This run uses the IHP SG13G2 PDK with a modified .lib file. The gates' delay, capacitance and power values were changed, so the results differ from those of the original IHP SG13G2. The other PDK files (.lef, .gds, wire RC) are unchanged.

===== src/rtl/mips_pkg.sv =====
// Shared definitions for the MIPS fetch-address controller.
//   DEF_RESET_VECTOR : default PC loaded on reset
//   DEF_HALT_ADDR    : default fetch address that terminates execution
//   pc_state_t       : sequencer state (RUN, SLOT = delay slot, HALT)
package mips_pkg;

  localparam logic [31:0] DEF_RESET_VECTOR = 32'hBFC0_0000;
  localparam logic [31:0] DEF_HALT_ADDR    = 32'h0000_0000;

  typedef enum logic [1:0] {
    RUN  = 2'd0,
    SLOT = 2'd1,
    HALT = 2'd2
  } pc_state_t;

endpackage


===== src/rtl/mips_pc_sequencer.sv =====
// Fetch-address controller for the single-cycle Harvard MIPS core.
// Owns the PC, sequences branch/jump redirects through the architectural
// delay slot and detects program termination (fetch from HALT_ADDR).
// Ports:
//   clk, reset (async, active-low), clk_enable (global freeze), stall (hold)
//   branch_taken/branch_target : conditional branch resolved true + target
//   jump_valid/jump_target     : J/JAL/JR/JALR + resolved target (wins over branch)
//   instr_address : current fetch PC
//   active        : 1 until the core halts
//   in_delay_slot : current instruction sits in a delay slot
//   link_address  : instr_address + 8 for link writeback
//   fault         : sticky misaligned-target / redirect-in-slot flag
module mips_pc_sequencer
  import mips_pkg::*;
#(
  parameter logic [31:0] RESET_VECTOR = DEF_RESET_VECTOR,
  parameter logic [31:0] HALT_ADDR    = DEF_HALT_ADDR
) (
  input  logic        clk,
  input  logic        reset,
  input  logic        clk_enable,
  input  logic        stall,
  input  logic        branch_taken,
  input  logic [31:0] branch_target,
  input  logic        jump_valid,
  input  logic [31:0] jump_target,
  output logic [31:0] instr_address,
  output logic        active,
  output logic        in_delay_slot,
  output logic [31:0] link_address,
  output logic        fault
);

  pc_state_t   r_state;
  logic [31:0] r_pc;
  logic [31:0] r_pending;
  logic        r_fault;

  pc_state_t   w_next_state;
  logic [31:0] w_next_pc;
  logic [31:0] w_next_pending;
  logic        w_next_fault;
  logic        w_redirect;
  logic [31:0] w_target;
  logic        w_update;

  assign w_update   = clk_enable & ~stall;
  assign w_redirect = jump_valid | branch_taken;
  // A jump and a taken branch in the same cycle: the jump wins.
  assign w_target   = jump_valid ? jump_target : branch_target;

  always_comb begin
    w_next_state   = r_state;
    w_next_pc      = r_pc;
    w_next_pending = r_pending;
    w_next_fault   = r_fault;
    unique case (r_state)
      RUN: begin
        if (w_redirect && (w_target[1:0] != 2'b00)) begin
          // Misaligned redirect: abort without executing the delay slot.
          w_next_fault = 1'b1;
          w_next_state = HALT;
          w_next_pc    = HALT_ADDR;
        end else begin
          w_next_pc = r_pc + 32'd4;
          if (w_redirect) begin
            w_next_pending = w_target;
            w_next_state   = SLOT;
          end
        end
      end
      SLOT: begin
        // A redirect from the slot instruction is illegal: flag it, but the
        // already-captured target is still taken.
        w_next_pc    = r_pending;
        w_next_state = RUN;
        if (w_redirect) w_next_fault = 1'b1;
      end
      default: begin
        w_next_state = HALT;
        w_next_pc    = HALT_ADDR;
      end
    endcase
    // Reaching HALT_ADDR by any path (including PC+4 wrap) halts in the same update.
    if ((r_state != HALT) && (w_next_pc == HALT_ADDR)) begin
      w_next_state = HALT;
    end
  end

  always_ff @(posedge clk or negedge reset) begin
    if (!reset) begin
      r_state   <= RUN;
      r_pc      <= RESET_VECTOR;
      r_pending <= 32'd0;
      r_fault   <= 1'b0;
    end else if (w_update) begin
      r_state   <= w_next_state;
      r_pc      <= w_next_pc;
      r_pending <= w_next_pending;
      r_fault   <= w_next_fault;
    end
  end

  assign instr_address = r_pc;
  assign link_address  = r_pc + 32'd8;
  assign active        = (r_state != HALT);
  assign in_delay_slot = (r_state == SLOT);
  assign fault         = r_fault;

endmodule


===== config.mk =====
export PLATFORM = ihp-sg13g2
export DESIGN_NAME = mips_pc_sequencer
export DESIGN_NICKNAME = d
export VERILOG_FILES = /design/src/rtl/mips_pkg.sv /design/src/rtl/mips_pc_sequencer.sv
export SDC_FILE = /design/constraint.sdc
export NUM_CORES = 1
export LEC_CHECK = 0
export ABC_AREA = 1
export BUFFER_PORTS_ARGS = -buffer_cell sg13g2_buf_2
export CAP_MARGIN = 20
export CORE_UTILIZATION = 55
export DETAILED_ROUTE_END_ITERATION = 10
export GPL_TIMING_DRIVEN = 0
export HOLD_SLACK_MARGIN = 0.12
export LIB_FILES = /design/modified/sg13g2_stdcell_typ_1p20V_25C.lib
export PLACE_DENSITY = 0.92
export SETUP_SLACK_MARGIN = 0.05
export SKIP_CTS_REPAIR_TIMING = 1
export SLEW_MARGIN = 20
export SYNTH_ARGS = -nofsm -noshare
export SYNTH_HDL_FRONTEND = slang
export SYNTH_SLANG_ARGS = --single-unit

===== constraint.sdc =====
create_clock -name clk -period 2.06 [get_ports clk]
set_input_delay 0.103 -clock clk [delete_from_list [all_inputs] [get_ports clk]]
set_output_delay 0.103 -clock clk [all_outputs]
set_load 0.005 [all_outputs]

===== ihp-sg13g2_excerpts/config.mk =====
# From ihp-sg13g2/config.mk (excerpt)
# The design's config.mk overrides what is set with ?=.
export DONT_USE_CELLS += \
sg13g2_lgcp_1 \
sg13g2_sighold \
sg13g2_slgcp_1 \
sg13g2_dfrbp_2
export IO_PLACER_V ?= Metal2
export IO_PLACER_H ?= Metal3
export MIN_ROUTING_LAYER    ?= Metal2
export MAX_ROUTING_LAYER    ?= Metal5

===== ihp-sg13g2_excerpts/tech.lef =====
# From ihp-sg13g2/lef/sg13g2_tech.lef (excerpt)
LAYER Metal1
  TYPE ROUTING ;
  DIRECTION HORIZONTAL ;
  PITCH 0.42 ;
  WIDTH 0.16 ;
END Metal1
LAYER Metal2
  TYPE ROUTING ;
  DIRECTION VERTICAL ;
  PITCH 0.48 ;
  WIDTH 0.20 ;
END Metal2
LAYER Metal3
  TYPE ROUTING ;
  DIRECTION HORIZONTAL ;
  PITCH 0.42 ;
  WIDTH 0.20 ;
END Metal3
LAYER Metal4
  TYPE ROUTING ;
  DIRECTION VERTICAL ;
  PITCH 0.48 ;
  WIDTH 0.20 ;
END Metal4
LAYER Metal5
  TYPE ROUTING ;
  DIRECTION HORIZONTAL ;
  PITCH 0.42 ;
  WIDTH 0.20 ;
END Metal5
# From ihp-sg13g2/lef/sg13g2_stdcell.lef (excerpt)
SITE CoreSite
  CLASS CORE ;
  SIZE 0.48 BY 3.78 ;
END CoreSite

===== ihp-sg13g2_excerpts/setRC.tcl =====
# From ihp-sg13g2/setRC.tcl (excerpt)
# kohm/um and pF/um, for estimates until the routed wires are extracted.
set_layer_rc -layer Metal2 -resistance 2.53519E-03 -capacitance 1.69121E-04
set_layer_rc -layer Metal3 -resistance 1.54329E-03 -capacitance 1.82832E-04
set_layer_rc -layer Metal4 -resistance 6.31424E-04 -capacitance 1.66454E-04
set_layer_rc -layer Metal5 -resistance 6.84051E-04 -capacitance 8.57431E-05
set_wire_rc -signal -resistance 2.07259E-03 -capacitance 1.73072E-04
set_wire_rc -clock -resistance 2.48603E-03 -capacitance 1.44812E-04

===== ihp-sg13g2_excerpts/modified/cells.lib =====
/* Modified .lib (not the original IHP SG13G2 values) */
/* Excerpt of the modified library that the flow read. It holds, for a selection of cell families,
   the type with the most total area after synthesis of the first run. Some cells of the worst setup
   path after synthesis of the first run are included. Some of that path's arcs have their delay
   table, with only the index points near the path's slews and loads. The other tables are samples,
   cut to their first index points. Everything else is left out. */
/* /design/modified/sg13g2_stdcell_typ_1p20V_25C.lib (modified) */
library (sg13g2_stdcell_typ_1p20V_25C) {
  delay_model : table_lookup;
  capacitive_load_unit (1,pf);
  leakage_power_unit : "1pW";
  time_unit : "1ns";
  voltage_unit : "1V";
  nom_voltage : 1.2;
  power_lut_template (POWER_7x7ds1) {
    variable_1 : input_transition_time;
    variable_2 : total_output_net_capacitance;
  }
  lu_table_template (TIMING_DELAY_7x7ds1) {
    variable_1 : input_net_transition;
    variable_2 : total_output_net_capacitance;
  }
  power_lut_template (passive_POWER_7x1ds1) {
    variable_1 : input_transition_time;
  }
  cell (sg13g2_a21oi_1) {
    area : 9.072;
    cell_leakage_power : 107.608;
    pin (Y) {
      direction : "output";
      function : "!((A1*A2)+B1)";
      max_capacitance : 0.3;
      internal_power () {
        related_pin : "B1";
        rise_power (POWER_7x7ds1) {
          index_1 ("0.0186, 0.0966");
          index_2 ("0.001, 0.0234");
          values ( \
            "0.00176382, 0.00211574", \
            "0.00171707, 0.00192001" \
          );
        }
      }
    }
    pin (A1) {
      direction : "input";
      capacitance : 0.0020796;
    }
    pin (A2) {
      direction : "input";
      capacitance : 0.00210415;
    }
    pin (B1) {
      direction : "input";
      capacitance : 0.00198602;
    }
  }
  cell (sg13g2_a21oi_2) {
    area : 14.5152;
    pin (Y) {
      direction : "output";
      function : "!((A1*A2)+B1)";
      max_capacitance : 0.6;
      timing () {
        related_pin : "A2";
        timing_sense : negative_unate;
        timing_type : combinational;
        cell_fall (TIMING_DELAY_7x7ds1) {
          index_1 ("0.0186, 0.0966, 0.174");
          index_2 ("0.001, 0.0468, 0.078");
          values ( \
            "0.0382816, 0.129649, 0.189941", \
            "0.0645785, 0.164793, 0.225563", \
            "0.0814384, 0.195125, 0.25841" \
          );
        }
      }
    }
    pin (A1) {
      direction : "input";
      capacitance : 0.004011;
    }
    pin (A2) {
      direction : "input";
      capacitance : 0.00419539;
    }
    pin (B1) {
      direction : "input";
      capacitance : 0.00389168;
    }
  }
  cell (sg13g2_buf_8) {
    area : 23.5872;
    cell_leakage_power : 339.418;
    pin (X) {
      direction : "output";
      function : "A";
      max_capacitance : 2.4;
      timing () {
        related_pin : "A";
        timing_sense : positive_unate;
        timing_type : combinational;
        cell_rise (TIMING_DELAY_7x7ds1) {
          index_1 ("0.0186, 0.0966");
          index_2 ("0.001, 0.1872");
          values ( \
            "0.0938623, 0.216234", \
            "0.15738, 0.281728" \
          );
        }
      }
    }
    pin (A) {
      direction : "input";
      capacitance : 0.00650999;
    }
  }
  cell (sg13g2_dfrbpq_1) {
    area : 48.9888;
    cell_leakage_power : 479.885;
    pin (Q) {
      direction : "output";
      function : "IQ";
      max_capacitance : 0.3;
      timing () {
        related_pin : "CLK";
        timing_sense : non_unate;
        timing_type : rising_edge;
        cell_rise (TIMING_DELAY_7x7ds1) {
          index_1 ("0.0186, 0.0966");
          index_2 ("0.001, 0.0234, 0.039");
          values ( \
            "0.200079, 0.283592, 0.339036", \
            "0.24817, 0.332419, 0.388012" \
          );
        }
      }
    }
    pin (CLK) {
      direction : "input";
      capacitance : 0.00202187;
      internal_power () {
        rise_power (passive_POWER_7x1ds1) {
          index_1 ("0.0186, 0.0966, 0.174");
          values ( \
            "0.0104945, 0.0101275, 0.0101526" \
          );
        }
      }
    }
    pin (D) {
      direction : "input";
      capacitance : 0.00103632;
    }
    pin (RESET_B) {
      direction : "input";
      capacitance : 0.00371326;
    }
    ff (IQ,IQN) {
      clear : "RESET_B'";
      clocked_on : "CLK";
      next_state : "D";
    }
  }
  cell (sg13g2_inv_1) {
    area : 5.4432;
    cell_leakage_power : 30.8716;
    pin (Y) {
      direction : "output";
      function : "!(A)";
      max_capacitance : 0.3;
    }
    pin (A) {
      direction : "input";
      capacitance : 0.00215059;
    }
  }
  cell (sg13g2_inv_2) {
    area : 7.2576;
    pin (Y) {
      direction : "output";
      function : "!(A)";
      max_capacitance : 0.6;
      timing () {
        related_pin : "A";
        timing_sense : negative_unate;
        timing_type : combinational;
        cell_fall (TIMING_DELAY_7x7ds1) {
          index_1 ("0.174, 0.3294");
          index_2 ("0.001, 0.0468");
          values ( \
            "0.0459696, 0.161773", \
            "0.0577081, 0.216007" \
          );
        }
      }
    }
    pin (A) {
      direction : "input";
      capacitance : 0.00425616;
    }
  }
  cell (sg13g2_nand2_1) {
    area : 7.2576;
    cell_leakage_power : 62.5591;
    pin (Y) {
      direction : "output";
      function : "!(A*B)";
      max_capacitance : 0.3;
    }
    pin (A) {
      direction : "input";
      capacitance : 0.00282821;
    }
    pin (B) {
      direction : "input";
      capacitance : 0.00291856;
    }
  }
  cell (sg13g2_nand2_2) {
    area : 10.8864;
    pin (Y) {
      direction : "output";
      function : "!(A*B)";
      max_capacitance : 0.6;
      timing () {
        related_pin : "A";
        timing_sense : negative_unate;
        timing_type : combinational;
        cell_fall (TIMING_DELAY_7x7ds1) {
          index_1 ("0.0186, 0.0966");
          index_2 ("0.001, 0.0468, 0.078");
          values ( \
            "0.0355315, 0.164463, 0.249581", \
            "0.0622902, 0.217453, 0.303604" \
          );
        }
      }
    }
    pin (A) {
      direction : "input";
      capacitance : 0.00547979;
    }
    pin (B) {
      direction : "input";
      capacitance : 0.00559887;
    }
  }
  cell (sg13g2_nor2_1) {
    area : 7.2576;
    cell_leakage_power : 76.2896;
    pin (Y) {
      direction : "output";
      function : "!(A+B)";
      max_capacitance : 0.3;
      internal_power () {
        related_pin : "B";
        rise_power (POWER_7x7ds1) {
          index_1 ("0.0186, 0.0966, 0.174");
          index_2 ("0.001, 0.0234");
          values ( \
            "0.00206115, 0.00244667", \
            "0.00198418, 0.00221294", \
            "0.00212636, 0.00219253" \
          );
        }
      }
    }
    pin (A) {
      direction : "input";
      capacitance : 0.00270621;
    }
    pin (B) {
      direction : "input";
      capacitance : 0.00259796;
    }
  }
  cell (sg13g2_nor3_2) {
    area : 16.3296;
    pin (Y) {
      direction : "output";
      function : "!(A+B+C)";
      max_capacitance : 0.6;
      timing () {
        related_pin : "B";
        timing_sense : negative_unate;
        timing_type : combinational;
        cell_rise (TIMING_DELAY_7x7ds1) {
          index_1 ("0.0186, 0.0966, 0.174");
          index_2 ("0.001, 0.0468");
          values ( \
            "0.0698733, 0.290947", \
            "0.0963831, 0.322367", \
            "0.112109, 0.350649" \
          );
        }
      }
    }
    pin (A) {
      direction : "input";
      capacitance : 0.00512612;
    }
    pin (B) {
      direction : "input";
      capacitance : 0.0051191;
    }
    pin (C) {
      direction : "input";
      capacitance : 0.00495895;
    }
  }
  cell (sg13g2_o21ai_1) {
    area : 9.072;
    cell_leakage_power : 121.574;
    pin (Y) {
      direction : "output";
      function : "!((A1+A2)*B1)";
      max_capacitance : 0.3;
      timing () {
        related_pin : "A1";
        timing_sense : negative_unate;
        timing_type : combinational;
        cell_rise (TIMING_DELAY_7x7ds1) {
          index_1 ("0.0186, 0.0966");
          index_2 ("0.001, 0.0234");
          values ( \
            "0.0701836, 0.234808", \
            "0.100116, 0.268834" \
          );
        }
      }
    }
    pin (A1) {
      direction : "input";
      capacitance : 0.00259609;
    }
    pin (A2) {
      direction : "input";
      capacitance : 0.00257226;
    }
    pin (B1) {
      direction : "input";
      capacitance : 0.00247142;
    }
  }
  cell (sg13g2_or2_1) {
    area : 9.072;
    cell_leakage_power : 103.406;
    pin (X) {
      direction : "output";
      function : "(A+B)";
      max_capacitance : 0.3;
      timing () {
        related_pin : "A";
        timing_sense : positive_unate;
        timing_type : combinational;
        cell_rise (TIMING_DELAY_7x7ds1) {
          index_1 ("0.0186, 0.0966, 0.174");
          index_2 ("0.001, 0.0234");
          values ( \
            "0.0496027, 0.10766", \
            "0.0823068, 0.140825", \
            "0.103397, 0.16268" \
          );
        }
      }
    }
    pin (A) {
      direction : "input";
      capacitance : 0.00202437;
    }
    pin (B) {
      direction : "input";
      capacitance : 0.00188364;
    }
  }
  cell (sg13g2_xnor2_1) {
    area : 14.5152;
    cell_leakage_power : 128.546;
    pin (Y) {
      direction : "output";
      function : "!(A^B)";
      max_capacitance : 0.3;
      timing () {
        related_pin : "A";
        timing_sense : non_unate;
        timing_type : combinational;
        cell_rise (TIMING_DELAY_7x7ds1) {
          index_1 ("0.0186, 0.0966, 0.174");
          index_2 ("0.001, 0.0234, 0.039");
          values ( \
            "0.0886656, 0.303856, 0.450446", \
            "0.133559, 0.35629, 0.503473", \
            "0.161447, 0.401578, 0.550032" \
          );
        }
      }
    }
    pin (A) {
      direction : "input";
      capacitance : 0.00483474;
    }
    pin (B) {
      direction : "input";
      capacitance : 0.00437595;
    }
  }
}

The following results are with the modified .lib, not the original.
# [Use of the excerpt's cells after synthesis of the first run]
[synth_cells_by_type] cell_type="dfrbpq_1" count=67 area_um2=3282.2
[synth_cells_by_type] cell_type="a21oi_1" count=139 area_um2=1261.0
[synth_cells_by_type] cell_type="nor2_1" count=155 area_um2=1124.9
[synth_cells_by_type] cell_type="inv_1" count=76 area_um2=413.7
[synth_cells_by_type] cell_type="buf_8" count=17 area_um2=401.0
[synth_cells_by_type] cell_type="nand2_1" count=46 area_um2=333.8
[synth_cells_by_type] cell_type="xnor2_1" count=17 area_um2=246.8
[synth_cells_by_type] cell_type="nand2_2" count=14 area_um2=152.4
[synth_cells_by_type] cell_type="nor3_2" count=7 area_um2=114.3
[synth_cells_by_type] cell_type="a21oi_2" count=7 area_um2=101.6
[synth_cells_by_type] cell_type="inv_2" count=6 area_um2=43.5
[synth_cells_by_type] cell_type="o21ai_1" count=4 area_um2=36.3
[synth_cells_by_type] cell_type="or2_1" count=1 area_um2=9.1
[synth_cells_by_type] cell_type="other types (15)" count=141 area_um2=1345.9
[synth_cells_by_type] cell_type="all cells" count=697 area_um2=8866.6

# [Worst setup path after synthesis of the first run, arc by arc]
# Ideal clock, no wire load.
[synth_launch] kind="register to register" launch_clock_arrival_ns=0.0000
[synth_arcs] cell_type="dfrbpq_1" arc="CLK to Q" edge_in_out="rise to rise" input_transition_ns=0.0000 output_load_pF=0.0116 arc_delay_ns=0.2281 t_out_ns=0.2281
[synth_arcs] cell_type="buf_8" arc="A to X" edge_in_out="rise to rise" input_transition_ns=0.0741 output_load_pF=0.0202 arc_delay_ns=0.1518 t_out_ns=0.3800
[synth_arcs] cell_type="nand2_2" arc="A to Y" edge_in_out="rise to fall" input_transition_ns=0.0440 output_load_pF=0.0147 arc_delay_ns=0.0854 t_out_ns=0.4653
[synth_arcs] cell_type="nor2_2" arc="B to Y" edge_in_out="fall to rise" input_transition_ns=0.0828 output_load_pF=0.0134 arc_delay_ns=0.0990 t_out_ns=0.5643
[synth_arcs] cell_type="nand2_2" arc="B to Y" edge_in_out="rise to fall" input_transition_ns=0.0880 output_load_pF=0.0174 arc_delay_ns=0.1212 t_out_ns=0.6855
[synth_arcs] cell_type="nor3_2" arc="C to Y" edge_in_out="fall to rise" input_transition_ns=0.0910 output_load_pF=0.0241 arc_delay_ns=0.1891 t_out_ns=0.8746
[synth_arcs] cell_type="inv_2" arc="A to Y" edge_in_out="rise to fall" input_transition_ns=0.2050 output_load_pF=0.0049 arc_delay_ns=0.0589 t_out_ns=0.9336
[synth_arcs] cell_type="nor2b_2" arc="A to Y" edge_in_out="fall to rise" input_transition_ns=0.0441 output_load_pF=0.0098 arc_delay_ns=0.0698 t_out_ns=1.0034
[synth_arcs] cell_type="nor2_2" arc="B to Y" edge_in_out="rise to fall" input_transition_ns=0.0674 output_load_pF=0.0040 arc_delay_ns=0.0401 t_out_ns=1.0435
[synth_arcs] cell_type="a21oi_2" arc="A1 to Y" edge_in_out="fall to rise" input_transition_ns=0.0250 output_load_pF=0.0079 arc_delay_ns=0.0613 t_out_ns=1.1048
[synth_arcs] cell_type="nand2_2" arc="B to Y" edge_in_out="rise to fall" input_transition_ns=0.0600 output_load_pF=0.0051 arc_delay_ns=0.0714 t_out_ns=1.1762
[synth_arcs] cell_type="nor3_2" arc="B to Y" edge_in_out="fall to rise" input_transition_ns=0.0551 output_load_pF=0.0024 arc_delay_ns=0.0892 t_out_ns=1.2654
[synth_arcs] cell_type="nor2b_2" arc="B_N to Y" edge_in_out="rise to rise" input_transition_ns=0.0608 output_load_pF=0.0064 arc_delay_ns=0.1243 t_out_ns=1.3897
[synth_arcs] cell_type="a21oi_2" arc="A2 to Y" edge_in_out="rise to fall" input_transition_ns=0.0537 output_load_pF=0.0068 arc_delay_ns=0.0623 t_out_ns=1.4520
[synth_arcs] cell_type="a21oi_2" arc="A1 to Y" edge_in_out="fall to rise" input_transition_ns=0.0474 output_load_pF=0.0078 arc_delay_ns=0.0681 t_out_ns=1.5201
[synth_arcs] cell_type="nor2_2" arc="B to Y" edge_in_out="rise to fall" input_transition_ns=0.0596 output_load_pF=0.0049 arc_delay_ns=0.0392 t_out_ns=1.5593
[synth_arcs] cell_type="nor2_2" arc="B to Y" edge_in_out="fall to rise" input_transition_ns=0.0247 output_load_pF=0.0010 arc_delay_ns=0.0354 t_out_ns=1.5947
[synth_capture] t_arrival_ns=1.5947 required_time_ns=1.9066 path_slack_ns=0.3118

The following results are with the modified .lib, not the original.
==> out/qor.yml, run 1 <==
run_status:
  status: "finished, violations left"
  violations: "negative hold slack, max-fanout violations, negative setup slack"
worst_hold_path:
  min_to: "r_state[0]"
  holdPathStages: 4
  hp-class: "input pin to register"
  min-delay-start: "branch_taken"
timing:
  worst_hold_slack_ps: -60.7
  fin_tns_setup_ps: -1440
  finClkSkew_ps: 5.52
  worstMarginPinSlew_ps: 358
  drv_slew: 0
  setup_violations: 21
  fin_ws_ps: -156
  hold_viol: 2
  timing.fmax_mhz: 451
  period_needed_ps: 2220
  rsz0062_at_grt: "yes"
  post-route-period-util_pct: 108
  drv_fanout: 1
  max_slew_margin_pct: 85.7
placed_design:
  place_area_um2: 10400
  gp_congestion: 0.564
  dpl.hpwl_mm: 18.0
  port_buffers: 136
grt:
  gr-total-overflow: 0
  grt_usage_pct: 11.3
  grt_pass1_wl_mm: 33.9
  antenna_found_initial: 0
  grt_max_degree: 17
  grt_pass1_vias: 5214
die:
  num_rows: 33
  dieArea_um2: 26200
  ios: 137
  start_util_pct: 56.3
  die_h_um: 162
  fp.coreArea_um2: 15700
  taps: 0
  dieWidth_um: 162
yosys:
  synth_nets: 767
  synth_cells: 697
  synthDistinctLibCells: 28
  synth_commonest_cells: "155 x nor2_1, 139 x a21oi_1, 76 x inv_1, 67 x dfrbpq_1"
  synth_top_area_share_pct: 37.0
  ys_seq_elements: 67
  synthTopCellsByArea: "dfrbpq_1 37%, a21oi_1 14%, nor2_1 13%, nor2b_1 4.7%, inv_1 4.7%"
  yosys.area.top_type: "dfrbpq_1"
  syn-cell-area_um2: 8870
  synth.yosys.seq_area_share_pct: 37.0
  post-synth-top-count-cell: "nor2_1"
  ys_warn_count: 1
  syn_avg_cell_area_um2: 12.7
  ys.flop_type: "dfrbpq_1"
detailed_routing:
  wl_metal3_mm: 10.6
  drt_iter0_markers: 605
  drc: 0
  drt-total-wl_mm: 26.4
  wl_metal4_mm: 2.79
  num_vias: 6200
  wl_per_cell_um: 26.0
  dr.pass1.iters: 5
  viasPerCell: 6.10
  drt-metal2-wl_mm: 12.9
  ant_nets: 0
clock_network:
  cts.sinks: 67
  cts_made_buffers: 17
  htreeDepth: 4
  clkTransAtPathRegs_ps: 60
  clock-root-buffer: "buf_4"
  worstSkewPairLatency_ps: 550
  cts_tree: "done"
  cts_buffer_depth: 2
worst_setup_path:
  end_kind: "output port"
  ff2ff_path_depth: 18
  critPathKind: "register to output port"
  reg2reg_setup_slack_ps: -100
  cp-start-kind: "register"
  reg2reg_from: "instr_address[3]"
  cp.arrival_ps: 2110
  reg2reg_to: "r_state[1]"
  critPathLaunch: "instr_address[3]"
  crit_fanout: 4
  crit_required_ps: 1960
run:
  cap_viol_max_count: 0
layout:
  final.fill_count: 575
  fin_area_um2: 12600
  fin_util_pct: 79.8
  num_antenna_cells: 0
  drive_gt1_share_pct: 29.3
  nNetsFinal: 1075
  area_growth_pct: 41.8
power:
  cellLeakagePower_nw: 214
  powerDensity_nw_per_um2: 377
  vdd_ir_drop_max_uv: 4700
  power_mw: 4.74
## sequential cells by signal, summed over array words and instances, names as in the netlist
register       count
instr_address     32
fault              1
r_pending         32
r_state            2
## cells in the final DEF (no fill, tap or decap), drive strengths merged
cell type    instances
nand2               60
nand2b               3
buf                286
inv                 96
or2                  1
dlygate4sd3         65
nor2               167
o21ai                4
a221oi               1
xor2                 3
nand4                2
a22oi                9
a21oi              146
nand3               16
dlygate4sd1          1
nor2b               53
nor3                19
xnor2               17
dfrbpq              67
## stage by stage
stage               std cells  worst slack, ps
CTS                       903             -394
floorplan                 697              312
global placement          833            -15.7
global route             1016             -293
detailed placement        873             -707
finish                   1016             -156
## report_power, final
part | switching, mW | internal (mW)
Sequential | 0.181 | 2.15
Combinational | 0.705 | 0.724
Clock | 0.336 | 0.640
## logic make-up after synthesis
group	share of synthesized area (%)
buffers and inverters	12.5
xor gates and xnor gates	3.27
and+or+nand+nor	30.2
AOI/OAI and AO/OA	17.0
DFF	37.0
## how the worst max path moves through the flow
stage / end / slack [ps] / cells after the start
2_1_floorplan: r_state[1] / 310 / 16
3_3_place_gp: r_state[1] / -20 / 14
3_5_place_dp: r_pending[15] / -710 / 14
4_1_cts: link_address[31] / -390 / 7
5_1_grt: link_address[10] / -290 / 10
6_report: link_address[15] / -160 / 8
## area by class of cell
class                   count  area [um^2]  area share, %
plain buffers              42          591           4.70
inverters                  83          484           3.85
clock buffers              17          392           3.12
flip-flops and latches     67         3310           26.3
repair buffers            293         3110           24.7
clock inverters            13         70.8          0.563
multi-input cells         501         4610           36.7
## worst max-delay path, cell delays in order (launching register included)
cell and delay, ps:
dfrbpq_1 260, buf_8 140, nand2_2 100, nor3_2 160, nand2_2 150, nor2_2 140
buf_2 200, xnor2_1 190, buf_2 220
## per-layer routing
metal / GRT usage, % / part of all wire, % / vias up
Metal5: 0 / 0.67 / -
Metal4: 0.190 / 11 / 22
Metal1: - / - / 2892
Metal2: 28.1 / 49 / 2843
Metal3: 18.1 / 40 / 443
Power figures use the tool's default switching activity.
==> run 2: changes to the inputs <==
--- a/config.mk
+++ b/config.mk
@@ -5,7 +5,6 @@
 export SDC_FILE = /design/constraint.sdc
 export NUM_CORES = 1
 export LEC_CHECK = 0
-export ABC_AREA = 1
 export BUFFER_PORTS_ARGS = -buffer_cell sg13g2_buf_2
 export CAP_MARGIN = 20
 export CORE_UTILIZATION = 55
==> constraint.sdc (replaced) <==
create_clock -name clk -period 2.5 [get_ports clk]
set_input_delay 0.125 -clock clk [delete_from_list [all_inputs] [get_ports clk]]
set_output_delay 0.125 -clock clk [all_outputs]
set_load 0.005 [all_outputs]
The following results are with the modified .lib, not the original.
==> run 2 against run 1 <==
Compared with the run above:
- the run ends with max-fanout violations, negative setup slack unresolved
- combinational power grew 49%
- worst hold slack gained 240 ps
- sequential power shrank 6%
- design area shrank 0.77%
- clock power shrank 16%
- core utilization grew 2.5 points
- non-clock buffer count grew 34
- clock-buffer cell count is the same
- critical path depth grew 5
- cell count shrank 6.8%
- critical endpoint is now r_state[0]
==> out/qor.yml, run 2 <==
grt:
  grt_pass1_wl_mm: 36.4  # was 33.9 mm
  grt_pass1_vias: 5356  # was 5214
  grt_usage_pct: 12.4  # was 11.3%
  grt_max_degree: 17  # unchanged
  gr-total-overflow: 0  # unchanged
  antenna_found_initial: 0  # unchanged
clock_network:
  cts_made_buffers: 17  # unchanged
  worstSkewPairLatency_ps: 560  # was 550 ps
  cts.sinks: 67  # unchanged
  cts_buffer_depth: 2  # unchanged
  cts_tree: "done"  # unchanged
  htreeDepth: 4  # unchanged
  clkTransAtPathRegs_ps: 60  # about the same
  clock-root-buffer: "buf_4"  # unchanged
layout:
  drive_gt1_share_pct: 25.0  # was 29.3%
  layout_commonest_cell: "buf_2"  # unchanged
  final.fill_count: 485  # was 575
  nNetsFinal: 1006  # was 1075
  num_antenna_cells: 0  # unchanged
  layout_common_cells: "146 x buf_2, 120 x buf_1, 78 x o21ai_1"  # was 145 x buf_2, 144 x nor2_1, 137 x a21oi_1
  fin_cells: 947  # was 1016
  fin_util_pct: 82.3  # was 79.8%
  area_growth_pct: 43.4  # was 41.8%
timing:
  worst_hold_slack_ps: 184  # was -60.7 ps
  post-route-period-util_pct: 110
  rsz0062_at_grt: "yes"  # unchanged
  hold_viol: 0  # was 2
  fin_ws_ps: -247  # was -156 ps
  drv_slew: 0  # unchanged
  worstMarginPinSlew_ps: 424  # was 358 ps
  period_needed_ps: 2750
  timing.fmax_mhz: 364
  drv_fanout: 1  # unchanged
  max_slew_margin_pct: 83.1  # was 85.7%
  fin_tns_setup_ps: -1280  # was -1440 ps
  finClkSkew_ps: 6.99  # was 5.52 ps
  setup_violations: 11  # was 21
placed_design:
  gp_congestion: 0.569  # was 0.564
  port_buffers: 135  # was 136
  dpl.hpwl_mm: 19.2  # was 18.0 mm
  place_inst: 794  # was 873
detailed_routing:
  wl_per_cell_um: 32.1  # was 26.0 um
  num_vias: 6548  # was 6200
  viasPerCell: 6.91  # was 6.10
  drc: 0  # unchanged
  wl_metal3_mm: 11.4  # was 10.6 mm
  drt_iter0_markers: 985  # was 605
  drt-metal2-wl_mm: 13.7  # was 12.9 mm
  dr.pass1.iters: 5  # unchanged
  wl_metal4_mm: 4.92  # was 2.79 mm
  drt-total-wl_mm: 30.4  # was 26.4 mm
  ant_nets: 0  # unchanged
die:
  num_rows: 32  # was 33
  ios: 137  # unchanged
  fp.coreArea_um2: 15200  # was 15700 um^2
  taps: 0  # unchanged
  dieWidth_um: 161  # was 162 um
  dieArea_um2: 25900  # was 26200 um^2
  die_h_um: 161  # was 162 um
  start_util_pct: 57.4  # was 56.3%
worst_setup_path:
  reg2reg_to: "r_state[0]"  # was r_state[1]
  critPathBufInv: 5  # was 3
  ff2ff_path_depth: 13  # was 18
  cp.arrival_ps: 3120  # was 2110 ps
  cp_slowest_cell: "xnor2_1"  # was dfrbpq_1
  cp-start-kind: "register"  # unchanged
  cp.depth: 13  # was 8
  critPathMaxStageDelay_ps: 320  # was 260 ps
  critPathLaunch: "instr_address[3]"  # unchanged
  critPathKind: "register to register"  # was register to output port
  reg2reg_from: "instr_address[3]"  # unchanged
  reg2reg_setup_slack_ps: -250  # was -100 ps
  crit_required_ps: 2880  # was 1960 ps
  end_kind: "register"  # was output port
  critical_path.endpoint: "r_state[0]"  # was link_address[15]
  crit_fanout: 7  # was 4
  crit_family: "simple AND/OR/NAND/NOR gates"  # was buffers and inverters
  path_cells: "buf_8 -> nand4_1 -> buf_2 -> buf_1 -> nor2_2 -> buf_8 -> buf_16 -> nand4_1 -> xnor2_1 -> nor4_2 -> a21oi_2 -> nor4_2 -> a221oi_1"  # was buf_8 -> nand2_2 -> nor3_2 -> nand2_2 -> nor2_2 -> buf_2 -> xnor2_1 -> buf_2
run_status:
  status: "finished, violations left"  # unchanged
  violations: "max-fanout violations, negative setup slack"  # was negative hold slack, max-fanout violations, negative setup slack
power:
  powerDensity_nw_per_um2: 412  # was 377 nW/um^2
  vdd_ir_drop_max_uv: 8290  # was 4700 uV
  cellLeakagePower_nw: 197  # was 214 nW
yosys:
  yosys.area.top_type: "dfrbpq_1"  # unchanged
  syn-cell-area_um2: 8700  # was 8870 um^2
  synthTopCellsByArea: "dfrbpq_1 38%, o21ai_1 8.1%, nand2_1 6.8%, a21oi_1 5.4%, xnor2_1 5.3%"  # was dfrbpq_1 37%, a21oi_1 14%, nor2_1 13%, nor2b_1 4.7%, inv_1 4.7%
  synthDistinctLibCells: 36  # was 28
  syn_avg_cell_area_um2: 14.1  # was 12.7 um^2
  synth_top_area_share_pct: 37.7  # was 37.0%
  ys.flop_type: "dfrbpq_1"  # unchanged
  synth_commonest_cells: "81 x nand2_1, 78 x o21ai_1, 67 x dfrbpq_1, 52 x a21oi_1, 38 x buf_1"  # was 155 x nor2_1, 139 x a21oi_1, 76 x inv_1, 67 x dfrbpq_1
  synth_cells: 617  # was 697
  ys_warn_count: 1  # unchanged
  ys_seq_elements: 67  # unchanged
  synth_nets: 687  # was 767
  synth.yosys.seq_area_share_pct: 37.7  # was 37.0%
  post-synth-top-count-cell: "nand2_1"  # was nor2_1
worst_hold_path:
  holdPathStages: 7  # was 4
  hp-class: "input pin to register"  # unchanged
  min-delay-start: "branch_target[0]"  # was branch_taken
run:
  cap_viol_max_count: 0  # unchanged
run 2: cell type report:
| type | count | area, um^2 | area share (%) |
|---|---|---|---|
| multi-input combinational | 462 | 4550 | 36.4 |
| sequential | 67 | 3300 | 26.5 |
| timing repair buffer | 305 | 3210 | 25.7 |
| buffer | 64 | 855 | 6.85 |
| clock buffer | 17 | 392 | 3.14 |
| inverter | 19 | 105 | 0.843 |
| clock inverter | 13 | 70.8 | 0.567 |
run 2: per-layer routing:
layer / share of wire (%) / track usage, % / up-vias
Metal3: 38 / 18.6 / 739
Metal1: - / - / 2808
Metal5: 1.2 / 0.123 / -
Metal4: 16 / 1.38 / 75
Metal2: 45 / 30.9 / 2926
run 2: worst min-delay path: cells and delay by family:
family / cells / cell delay (ps)
AO/OA/AOI/OAI: 4 / 330
buffers and inverters: 1 / 90
AND/OR/NAND/NOR: 2 / 160
run 2: how the worst min path moves through the flow:
stage,end
2_1_floorplan,fault
3_3_place_gp,r_pending[7]
3_5_place_dp,r_pending[1]
4_1_cts,r_pending[2]
5_1_grt,instr_address[7]
6_report,instr_address[7]
run 2: logic make-up (layout without fill, tap and decap cells):
logic type	count (synthesis)	count (layout)	synth area share, %
and+or+nand+nor	256	256	26.1
DFF	67	67	37.7
buffers and inverters	88	418	10.8
muxes	3	3	0.626
xor gates and xnor gates	39	39	6.51
AOI/OAI and AO/OA	164	164	18.2
run 2: per-stage QoR:
step / power [mW] / instance area [um^2] / setup slack [ps]
final: 5.14 / 12500 / -247
after global routing: 5.35 / 12500 / -351
after CTS: 4.73 / 10700 / -917
after detailed placement: 3.93 / 10200 / -585
after global placement: 3.79 / 9930 / 140
after floorplan: 3.11 / 8700 / 471
run 2: power by group:
part           total [mW]  internal, mW  switching (mW)
clock               0.821         0.529           0.292
sequential           2.20          1.95           0.244
combinational        2.13          1.02            1.10
==> run 3: changes to the inputs <==
--- a/config.mk
+++ b/config.mk
@@ -7,6 +7,7 @@
 export LEC_CHECK = 0
 export BUFFER_PORTS_ARGS = -buffer_cell sg13g2_buf_2
 export CAP_MARGIN = 20
+export CORE_MARGIN = 17
 export CORE_UTILIZATION = 55
 export DETAILED_ROUTE_END_ITERATION = 10
 export GPL_TIMING_DRIVEN = 0
The following results are with the modified .lib, not the original.
==> run 3 against run 2 <==
Compared with the run above:
- clock-buffer cell count did not move
- register-to-register slack improved by 140 ps
- setup slack improved by 120 ps
- clock skew rose by 4.6 ps
- the run still ends with max-fanout violations, negative setup slack unresolved
- fmax rose by 4.5%
- via count fell by 1.0%
- worst hold slack got worse by 43 ps
- first-iteration DRC count fell by 5.6%
- highest routed layer unchanged
==> out/qor.yml, run 3 (synthesized netlist as in run 2, its figures left out) <==
run_status:
  status: "finished, violations left"  # unchanged
  violations: "max-fanout violations, negative setup slack"  # unchanged
grt:
  grt_pass1_wl_mm: 36.7  # was 36.4 mm
  grt_pass1_vias: 5343  # was 5356
  gr-total-overflow: 0  # unchanged
  grt_max_degree: 17  # unchanged
  metal4_usage_pct: 2.35  # was 1.38%
  grt_util_metal2_pct: 31.6  # was 30.9%
  grt_usage_pct: 12.6  # was 12.4%
  busiest_layer: "Metal2"  # unchanged
  antenna_found_initial: 0  # unchanged
  grt.metal3_usage_pct: 18.4  # was 18.6%
worst_hold_path:
  hp-class: "input pin to async pin"  # was input pin to register
timing:
  finClkSkew_ps: 11.6  # was 6.99 ps
  period_needed_ps: 2630  # was 2750 ps
  fin_ws_ps: -128  # was -247 ps
  drv_slew: 0  # unchanged
  max_slew_margin_pct: 80.2  # was 83.1%
  post-route-period-util_pct: 105  # was 110%
  worstMarginPinSlew_ps: 496  # was 424 ps
  rsz0062_at_grt: "yes"  # unchanged
  drv_fanout: 1  # unchanged
  timing.fmax_mhz: 380  # was 364 MHz
  setup_violations: 13  # was 11
  hold_viol: 0  # unchanged
die:
  ios: 137  # unchanged
  die_h_um: 160  # was 161 um
  dieWidth_um: 160  # was 161 um
  dieArea_um2: 25500  # was 25900 um^2
  taps: 0  # unchanged
  start_util_pct: 57.4  # unchanged
  num_rows: 32  # unchanged
  fp.coreArea_um2: 15200  # unchanged
detailed_routing:
  viasPerCell: 6.92  # was 6.91
  dr.pass1.iters: 5  # unchanged
  num_vias: 6482  # was 6548
  ant_nets: 0  # unchanged
  drt_iter0_markers: 930  # was 985
  wl_per_cell_um: 32.3  # was 32.1 um
  drc: 0  # unchanged
  drt-total-wl_mm: 30.2  # was 30.4 mm
layout:
  multiInputGateArea_um2: 4580  # was 4550 um^2
  layout_commonest_cell: "buf_2"  # unchanged
  final.fill_count: 525  # was 485
  drive_gt1_share_pct: 25.8  # was 25.0%
  area_growth_pct: 42.2  # was 43.4%
  nNetsFinal: 996  # was 1006
  layout_common_cells: "149 x buf_2, 112 x buf_1, 78 x o21ai_1"  # was 146 x buf_2, 120 x buf_1, 78 x o21ai_1
  regArea_um2: 3300  # about the same
  fin_area_um2: 12400  # was 12500 um^2
  num_antenna_cells: 0  # unchanged
clock_network:
  cts_tree: "done"  # unchanged
  htreeDepth: 4  # unchanged
  cts_buffer_depth: 2  # unchanged
  cts.sinks: 67  # unchanged
  cts_made_buffers: 17  # unchanged
  worstSkewPairLatency_ps: 580  # was 560 ps
  clkTransAtPathRegs_ps: 60  # about the same
  clock-root-buffer: "buf_4"  # unchanged
power:
  power_mw: 5.12  # was 5.14 mW
  vdd_ir_drop_max_uv: 5840  # was 8290 uV
  powerDensity_nw_per_um2: 414  # was 412 nW/um^2
  cellLeakagePower_nw: 196  # was 197 nW
worst_setup_path:
  reg2reg_from: "instr_address[8]"  # was instr_address[3]
  critPathKind: "register to output port"  # was register to register
  reg2reg_setup_slack_ps: -110  # was -250 ps
  critical_path.endpoint: "link_address[23]"  # was r_state[0]
  end_kind: "output port"  # was register
  cp-start-kind: "register"  # unchanged
  path_cells: "buf_8 -> nand4_1 -> buf_8 -> nor3_2 -> nand2_2 -> buf_8 -> buf_1 -> inv_2 -> nand2_2 -> xnor2_1 -> buf_2"  # was buf_8 -> nand4_1 -> buf_2 -> buf_1 -> nor2_2 -> buf_8 -> buf_16 -> nand4_1 -> xnor2_1 -> nor4_2 -> a21oi_2 -> nor4_2 -> a221oi_1
  critPathMaxStageDelay_ps: 260  # was 320 ps
  path_common_cell: "buf_8"
  crit_fanout: 8  # was 7
  ff2ff_path_depth: 11  # was 13
  critPathLaunch: "instr_address[8]"  # was instr_address[3]
  cp.arrival_ps: 2500  # was 3120 ps
  crit_required_ps: 2380  # was 2880 ps
  reg2reg_to: "r_state[0]"  # unchanged
  cp_slowest_cell: "dfrbpq_2"  # was xnor2_1
run:
  cap_viol_max_count: 0  # unchanged
placed_design:
  port_buffers: 135  # unchanged
  gp_congestion: 0.567  # was 0.569
  dpl.hpwl_mm: 19.4  # was 19.2 mm
  place_area_um2: 10200  # unchanged
  dp_slack_ps: -694  # was -585 ps
==> run 3: per-stage QoR <==
stage | util [%] | hold WS, ps | setup TNS, ps | std cells
floorplan | - | 249 | 0 | 617
global placement | 65.5 | 346 | 0 | 752
detailed placement | 67.5 | 351 | -8100 | 794
CTS | 70.6 | -190 | -15200 | 824
global route | 81.7 | 108 | -4150 | 937
finish | 81.7 | 140 | -1030 | 937
==> run 3: how the worst min path moves through the flow <==
| stage | end | cells past startpoint | start | slack [ps] |
|---|---|---|---|---|
| detailed placement | r_pending[1] | 1 | r_pending[1] | 350 |
| finish | r_pending[0] | 2 | reset | 140 |
| CTS | r_pending[31] | 3 | jump_target[31] | -190 |
| global placement | r_pending[8] | 2 | r_pending[8] | 350 |
| floorplan | fault | 0 | reset | 250 |
| global route | instr_address[1] | 2 | reset | 110 |
==> run 3: power breakdown <==
group          internal (mW)  switching, mW  total (mW)
registers               1.95          0.236        2.19
clock network          0.530          0.303       0.833
logic                   1.01           1.09        2.10
==> run 3: metal layers <==
layer | up-vias | wire length, um
Metal1 | 2788 | -
Metal2 | 2917 | 13200
Metal3 | 720 | 11500
Metal4 | 57 | 5220
Metal5 | - | 325
==> run 3: layout make-up <==
| class | count | area share, % |
|---|---|---|
| sequential | 67 | 26.7 |
| clock buffer | 17 | 3.17 |
| buffer | 64 | 6.54 |
| inverter | 19 | 0.850 |
| multi-input combinational | 462 | 37.0 |
| timing repair buffer | 295 | 25.2 |
| clock inverter | 13 | 0.572 |
==> run 3: critical path, delay by kind of cell (launching register included) <==
| family | cells | cell delay, ps |
|---|---|---|
| xor gates and xnor gates | 1 | 170 |
| and+or+nand+nor | 4 | 570 |
| buffers and inverters | 6 | 930 |
| DFF | 1 | 260 |
